### config.mk
export PLATFORM = ihp-sg13g2
export DESIGN_NAME = regfile_wr_arbiter
export DESIGN_NICKNAME = d
export VERILOG_FILES = /design/src/rtl/regfile_pkg.sv /design/src/rtl/rr_arb2.sv /design/src/rtl/regfile_wr_arbiter.sv
export SDC_FILE = /design/constraint.sdc
export NUM_CORES = 1
export LEC_CHECK = 0
export ABC_AREA = 1
export BUFFER_PORTS_ARGS = -buffer_cell sg13g2_buf_4
export CAP_MARGIN = 0
export CORE_MARGIN = 20
export CORE_UTILIZATION = 50
export CTS_CLUSTER_DIAMETER = 120
export DETAILED_ROUTE_END_ITERATION = 16
export GPL_TIMING_DRIVEN = 0
export PLACE_DENSITY = 0.87
export REMOVE_ABC_BUFFERS = 1
export SYNTH_ARGS = -nofsm -noshare
export SYNTH_HDL_FRONTEND = slang
export SYNTH_SLANG_ARGS = --single-unit
export TNS_END_PERCENT = 100
### constraint.sdc
create_clock -name clk -period 1.65 [get_ports clk]
set_clock_uncertainty 0.05 [all_clocks]
set_input_delay 0.165 -clock clk [delete_from_list [all_inputs] [get_ports clk]]
set_output_delay 0.165 -clock clk [all_outputs]
set_load 0.03 [all_outputs]
### src/rtl/regfile_pkg.sv
// Shared constants and encodings for the register-file write arbiter.
// Data/address widths, requester IDs and round-robin priority states.
package regfile_pkg;

  localparam int REG_DW = 32;
  localparam int REG_AW = 5;
  localparam int REG_N  = 32;

  localparam logic REQ_A = 1'b0;
  localparam logic REQ_B = 1'b1;

  typedef enum logic {
    PRIO_A = 1'b0,
    PRIO_B = 1'b1
  } prio_e;

endpackage

### src/rtl/rr_arb2.sv
// Two-way round-robin arbiter owning the priority pointer flop.
// Ports: clk, rst (async active-low), req[1:0], hold -> gnt[1:0].
module rr_arb2
  import regfile_pkg::*;
(
  input  logic       clk,
  input  logic       rst,
  input  logic [1:0] req,
  input  logic       hold,
  output logic [1:0] gnt
);

  prio_e prio_q, prio_d;

  always_ff @(posedge clk or negedge rst) begin
    if (!rst) prio_q <= PRIO_A;
    else      prio_q <= prio_d;
  end

  // After any grant, priority passes to the other requester.
  always_comb begin
    prio_d = prio_q;
    if (gnt[REQ_A])      prio_d = PRIO_B;
    else if (gnt[REQ_B]) prio_d = PRIO_A;
  end

  // Grants are suppressed during reset so ready stays low.
  always_comb begin
    gnt = 2'b00;
    if (rst && !hold) begin
      if (req[REQ_A] &&
          (!req[REQ_B] || prio_q == PRIO_A))
        gnt[REQ_A] = 1'b1;
      else if (req[REQ_B])
        gnt[REQ_B] = 1'b1;
    end
  end

endmodule

### src/rtl/regfile_wr_arbiter.sv
// Shares the register-file write port between A (write-back) and B (load/debug).
// Ports: a_/b_ valid/addr/data/ready, hold, reg_sel, reg_wdata, rd_addr, fwd_hit, fwd_data.
module regfile_wr_arbiter
  import regfile_pkg::*;
#(
  parameter int DW    = REG_DW,
  parameter int AW    = REG_AW,
  parameter int NREGS = REG_N
) (
  input  logic             clk,
  input  logic             rst,
  input  logic             a_valid,
  input  logic [AW-1:0]    a_addr,
  input  logic [DW-1:0]    a_data,
  output logic             a_ready,
  input  logic             b_valid,
  input  logic [AW-1:0]    b_addr,
  input  logic [DW-1:0]    b_data,
  output logic             b_ready,
  input  logic             hold,
  output logic [NREGS-1:0] reg_sel,
  output logic [DW-1:0]    reg_wdata,
  input  logic [AW-1:0]    rd_addr,
  output logic             fwd_hit,
  output logic [DW-1:0]    fwd_data
);

  logic [1:0]       gnt;
  logic             grant;
  logic [AW-1:0]    w_addr;
  logic [DW-1:0]    w_data;

  logic             pend_valid_q, pend_valid_d;
  logic [AW-1:0]    pend_addr_q, pend_addr_d;
  logic [DW-1:0]    pend_data_q, pend_data_d;
  logic [NREGS-1:0] reg_sel_q, reg_sel_d;
  logic [DW-1:0]    reg_wdata_q, reg_wdata_d;

  rr_arb2 u_arb (
    .clk  (clk),
    .rst  (rst),
    .req  ({b_valid, a_valid}),
    .hold (hold),
    .gnt  (gnt)
  );

  assign a_ready = gnt[REQ_A];
  assign b_ready = gnt[REQ_B];
  assign grant   = |gnt;
  assign w_addr  = gnt[REQ_B] ? b_addr : a_addr;
  assign w_data  = gnt[REQ_B] ? b_data : a_data;

  always_comb begin
    pend_valid_d = grant;
    pend_addr_d  = pend_addr_q;
    pend_data_d  = pend_data_q;
    reg_wdata_d  = reg_wdata_q;
    if (grant) begin
      pend_addr_d = w_addr;
      pend_data_d = w_data;
      reg_wdata_d = w_data;
    end
  end

  // x0 is hardwired zero: never select it.
  always_comb begin
    reg_sel_d = '0;
    if (grant && w_addr != '0)
      reg_sel_d[w_addr] = 1'b1;
  end

  always_ff @(posedge clk or negedge rst) begin
    if (!rst) begin
      pend_valid_q <= 1'b0;
      pend_addr_q  <= '0;
      pend_data_q  <= '0;
      reg_sel_q    <= '0;
      reg_wdata_q  <= '0;
    end else begin
      pend_valid_q <= pend_valid_d;
      pend_addr_q  <= pend_addr_d;
      pend_data_q  <= pend_data_d;
      reg_sel_q    <= reg_sel_d;
      reg_wdata_q  <= reg_wdata_d;
    end
  end

  assign reg_sel   = reg_sel_q;
  assign reg_wdata = reg_wdata_q;
  assign fwd_hit   = pend_valid_q &&
                     pend_addr_q == rd_addr &&
                     rd_addr != '0;
  assign fwd_data  = pend_data_q;

endmodule

==> results of run 1 <==
layer usage:
metal,GRT usage (%),routed length [um],vias to the layer above
Metal5,0,28,-
Metal4,1.28,1500,4
Metal3,14.9,7100,206
Metal2,39.3,12100,1763
Metal1,-,-,1673
critical path: stages (launching register included):
cell and delay [ns]:
dfrbpq_1 0.18, nand2_1 0.06, nand2_2 0.08, nand2_2 0.07
buf_1 0.16, buf_1 0.22, nor2_1 0.07, a21oi_1 0.25
nand3_1 0.17, buf_2 0.13, nor2b_1 0.08
final timing paths:
check                      cells after the start      startpoint  slack (ns)              to
setup / recovery                              10    u_arb.prio_q       0.002      reg_sel[5]
hold / removal                                 3       a_data[6]        0.01     fwd_data[6]
setup reg to reg                              10    u_arb.prio_q       0.002      reg_sel[5]
hold reg to reg                                2  pend_addr_q[1]        0.27  pend_addr_q[1]
max in group asynchronous                      4             rst        0.86     reg_sel[28]
min in group asynchronous                      2             rst        0.08  pend_addr_q[4]
kinds of logic after synthesis:
group	after synthesis
AND/OR/NAND/NOR	205
flip-flops	70
buffers and inverters	57
AO/OA/AOI/OAI	13
XOR/XNOR	4
other	1
flip-flops by register name, summed over array words and instances, names as in the netlist:
register and cells:
fwd_data 32, reg_sel 31, pend_addr_q 5, pend_valid_q 1, u_arb.prio_q 1
power breakdown:
group	total (W)	internal (W)	switching (W)
Combinational	0.00128	0.000608	0.000669
Clock	0.00126	0.000748	0.000508
Sequential	0.00269	0.00256	0.000133
layout make-up:
class | instances | area, um2
fillers | 273 | 1140
multi-input cells | 222 | 1910
clock inverters | 10 | 54.4
inverters | 9 | 50.8
repair buffers | 278 | 3940
tie cells | 1 | 7.26
clock buffers | 17 | 392
flip-flops and latches | 70 | 3430
stage by stage:
| stage | area, um2 | setup slack [ns] |
|---|---|---|
| after floorplan | 5390 | -0.0417 |
| after global placement | 8020 | -1.07 |
| after detailed placement | 8300 | -0.840 |
| after CTS | 9720 | 0.00562 |
| after global routing | 9790 | -0.0438 |
| final | 9790 | 0.00236 |
repair_timing:
| item | 4_1_cts | 5_1_grt |
|---|---|---|
| endpoints found under the hold margin | 30 | 0 |
| endpoints found under the setup margin | 68 | 60 |
| gates resized for setup | 19 | 3 |
| setup buffers | 1 | 6 |
| cloned | 0 | 0 |
| hold buffers | 56 | 0 |
| pin swaps | 0 | 3 |
layout by cell type (no fill, tap or decap), types with 3 or more instances in the layout:
cell type	instances
buf_4	190
buf_1	24
inv_1	18
nand2_1	73
nand2_2	3
buf_8	18
o21ai_1	5
dfrbpq_1	70
nand3_1	74
nor2_1	11
nor2b_1	33
nor2b_2	3
a21oi_1	6
dlygate4sd3_1	56
nand2b_1	4
buf_2	7
==> results.yml, run 1 <==
timing:
  tns_ns: 0
  max_slew_margin_pct: 84.5
  drv_fanout: 1
  fin_hold_ws_ns: 0.0120
  setup_viol: 0
  finalHoldViolCount: 0
  fin_crit_sh_pct: 99.9
  period_needed_ns: 1.65
  rsz0062_at_grt: "yes"
  max_freq_ghz: 0.607
  tightest_slew_ns: 0.389
  report.final.slew_viol_count: 0
run_status:
  violations: "max-fanout violations"
  status: "complete, but fails checks"
placed_design:
  gp_congestion: 0.594
  dp_hpwl_mm: 13.8
  port_buffers: 181
  dp.cells: 521
detailed_routing:
  final_antenna_net_count: 0
  drt_wl_total_mm: 20.8
  vias: 3646
  wl_per_cell_um: 34.2
  drc: 0
  via_per_inst: 6.01
  firstDrtPassIters: 4
  drt-initial-drc-count: 321
global_route:
  grt_pass1_vias: 3555
  grt_max_degree: 17
  track_usage_pct: 13.1
  overflow: 0
  antenna_found_initial: 0
  grt_pass1_wl_mm: 30.1
logic_synthesis:
  ys_types: 22
  synth_area_per_cell_um2: 16.5
  syn_area_um2: 5760
  yosys_register_bits: 70
  synth_comb_area_leader: "simple AND/OR/NAND/NOR gates"
  synth-simple-area-share_pct: 30.0
  synth-seq-area-share_pct: 59.5
  synth_top_flop_cell: "dfrbpq_1"
  muxShareOfSynthArea_pct: 0
  synth.largest_area_cell: "dfrbpq_1"
  synth_warnings: 1
  synth_most_common_cell: "nand3_1"
  synthCells: 350
  synth_area_leaders: "dfrbpq_1 (60%), nand3_1 (12%), nand2_1 (9.2%)"
  synth_top_cell_area_share_pct: 59.5
  synthXorXnorAreaFrac_pct: 1.01
  yosys-top-cells-count: "nand3_1 (74), nand2_1 (73), dfrbpq_1 (70)"
  synth_compound_area_share_pct: 2.17
min_path:
  worstHoldPathType: "in -> reg"
clock_tree:
  path_clk_slew_ns: 0.03
  clk_latency_ns: 0.33
  tritoncts: "built"
  clockRootBuffer: "buf_4"
  cts_buffers: 17
  htreeDepth: 4
  clockBufferDepth: 2
  clock-sinks: 70
cells_and_area:
  drive_gt1_share_pct: 36.7
  n_antenna_cell: 0
  syn_to_final_growth_pct: 70.0
  final_nets: 683
  post-route-util_pct: 89.6
  instances_no_fill: 607
setup_path:
  endpoint_kind: "flip-flop"
  cp.arrival_ns: 1.80
  critical_path_class: "reg -> reg"
  cp_data_required_time_ns: 1.80
  worst_setup_path_start_kind: "flip-flop"
  crit_fanout: 8
floorplanning:
  coreArea_um2: 10900
  num_rows: 27
  ios: 183
  die_w_um: 147
  initial_core_util_pct: 52.7
  tapCellCount: 0
  die_y_um: 147
  dieArea_um2: 21700
power:
  powerDensity_nw_per_um2: 533
  total_power_w: 0.00522
  ir_drop_v: 0.00516
  p_leak_nw: 198
flow_run:
  drv_cap: 0
(Power assumes the default switching activity.)
==> inputs of run 2 (changes only) <==
==> constraint.sdc (replaced) <==
create_clock -name clk -period 2 [get_ports clk]
set_clock_uncertainty 0.05 [all_clocks]
set_input_delay 0.2 -clock clk [delete_from_list [all_inputs] [get_ports clk]]
set_output_delay 0.2 -clock clk [all_outputs]
set_load 0.03 [all_outputs]
==> run 2 against run 1 <==
The run still ends with max-fanout violations unresolved. Die area unchanged. Highest routed layer is now Metal4. Cell count down 9.4%. Flip-flop and latch count unchanged. Largest power group unchanged.
==> results.yml, run 2 (synthesis results as in run 1) <==
global_route:
  grt_max_degree: 17
  grt_pass1_vias: 3164
  antenna_found_initial: 0
  grt_pass1_wl_mm: 25.4
  track_usage_pct: 10.9
  overflow: 0
setup_path:
  cp.arrival_ns: 1.97
  critical_path_class: "reg -> reg"
  crit_fanout: 8
  worst_setup_path_start_kind: "flip-flop"
  cp_data_required_time_ns: 2.16
  endpoint_kind: "flip-flop"
  worstRegToRegCells: 13
min_path:
  worstHoldPathType: "in -> reg"
  whs_path_depth: 3
placed_design:
  postPlaceCellArea_um2: 8300
  gp_congestion: 0.594
  dp_hpwl_mm: 13.8
  post-place-ws_ns: -0.525
  port_buffers: 181
clock_tree:
  clockBufferDepth: 2
  clockRootBuffer: "buf_4"
  cts_setup_buffers: 0
  path_clk_slew_ns: 0.03
  clk_latency_ns: 0.33
  cts_buffers: 17
  htreeDepth: 4
  clock-sinks: 70
  tritoncts: "built"
detailed_routing:
  final_antenna_net_count: 0
  firstDrtPassIters: 4
  top_layer: "Metal4"
  metal4_length_um: 435
  drt-initial-drc-count: 248
  wl_metal2_mm: 10.5
  via_per_inst: 5.57
  vias: 3062
  wl_per_cell_um: 31.2
  metal3RoutedLength_mm: 6.25
  drt_wl_total_mm: 17.2
  drc: 0
timing:
  drv_fanout: 1
  report.final.slew_viol_count: 0
  timing.final.ws_setup_ns: 0.191
  fin_hold_ws_ns: 0.0102
  finalHoldViolCount: 0
  rsz0062_at_grt: "no"
  tns_ns: 0
  fin_crit_sh_pct: 90.5
  setup_viol: 0
  tightest_slew_ns: 0.368
  max_slew_margin_pct: 85.3
  period_needed_ns: 1.81
  max_freq_ghz: 0.553
cells_and_area:
  layout_commonest_cell: "buf_4"
  drive_gt1_share_pct: 38.7
  largest_register_ffs: 32
  stdcell_area_um2: 8830
  final_nets: 626
  syn_to_final_growth_pct: 53.4
  n_antenna_cell: 0
  final_cell_mix: "buf_4 (183), nand3_1 (74), nand2_1 (73), dfrbpq_1 (70), nor2b_1 (33)"
run_status:
  status: "complete, but fails checks"
  violations: "max-fanout violations"
power:
  total_power_w: 0.00417
  powerDensity_nw_per_um2: 473
  ir_drop_v: 0.00671
  p_leak_nw: 222
floorplanning:
  die_w_um: 147
  num_rows: 27
  initial_core_util_pct: 52.7
  dieArea_um2: 21700
  ios: 183
  die_y_um: 147
  tapCellCount: 0
  coreArea_um2: 10900
flow_run:
  drv_cap: 0
## run 2: timing repair
| action | CTS | global route |
|---|---|---|
| endpoints found under the setup margin | 57 | 44 |
| endpoints found under the hold margin | 0 | 4 |
| gates resized for setup | 5 | 7 |
| hold buffers | 0 | 4 |
| pin swaps | 0 | 0 |
## run 2: layout make-up
cell class | instances | area (um2)
clock buffers | 17 | 392
multi-input cells | 222 | 1910
tie cells | 1 | 7.26
repair buffers | 221 | 2990
clock inverters | 10 | 54.4
fillers | 407 | 2090
flip-flops and latches | 70 | 3430
inverters | 9 | 50.8
## run 2: routing by layer
| layer | global-route usage (%) | up-vias |
|---|---|---|
| Metal1 | - | 1553 |
| Metal2 | 32.6 | 1425 |
| Metal3 | 13.4 | 84 |
| Metal4 | 0.0428 | 0 |
| Metal5 | 0 | - |
## run 2: per-stage QoR
stage | std cells | utilization [%]
2_1_floorplan | 302 | -
3_3_place_gp | 483 | 73.4
3_5_place_dp | 521 | 76.0
4_1_cts | 547 | 80.2
5_1_grt | 550 | 80.9
6_report | 550 | 80.9
## run 2: final timing paths
kind                       slack [ns]      startpoint        endpoint
setup / recovery                 0.19    u_arb.prio_q    fwd_data[21]
hold / removal                   0.01       b_data[3]     fwd_data[3]
setup reg to reg                 0.19    u_arb.prio_q    fwd_data[21]
hold reg to reg                  0.27  pend_addr_q[0]  pend_addr_q[0]
max in group asynchronous        1.18             rst     fwd_data[9]
min in group asynchronous        0.12             rst  pend_addr_q[3]
## run 2: critical path, cell delays in order, from the launching register on
cell and delay [ns]:
dfrbpq_1 0.18, nand2_1 0.06, nand2_2 0.08, nand2_2 0.09, buf_1 0.14, buf_2 0.16
buf_2 0.15, nand2_1 0.08, buf_1 0.15, inv_1 0.09, buf_1 0.15, buf_1 0.18
nand2_1 0.09, nand3_1 0.05
## run 2: power by group
| group | switching (W) | internal [W] | total (W) |
|---|---|---|---|
| registers | 0.0000988 | 0.00211 | 0.00221 |
| logic | 0.000509 | 0.000443 | 0.000952 |
| clock network | 0.000398 | 0.000617 | 0.00102 |
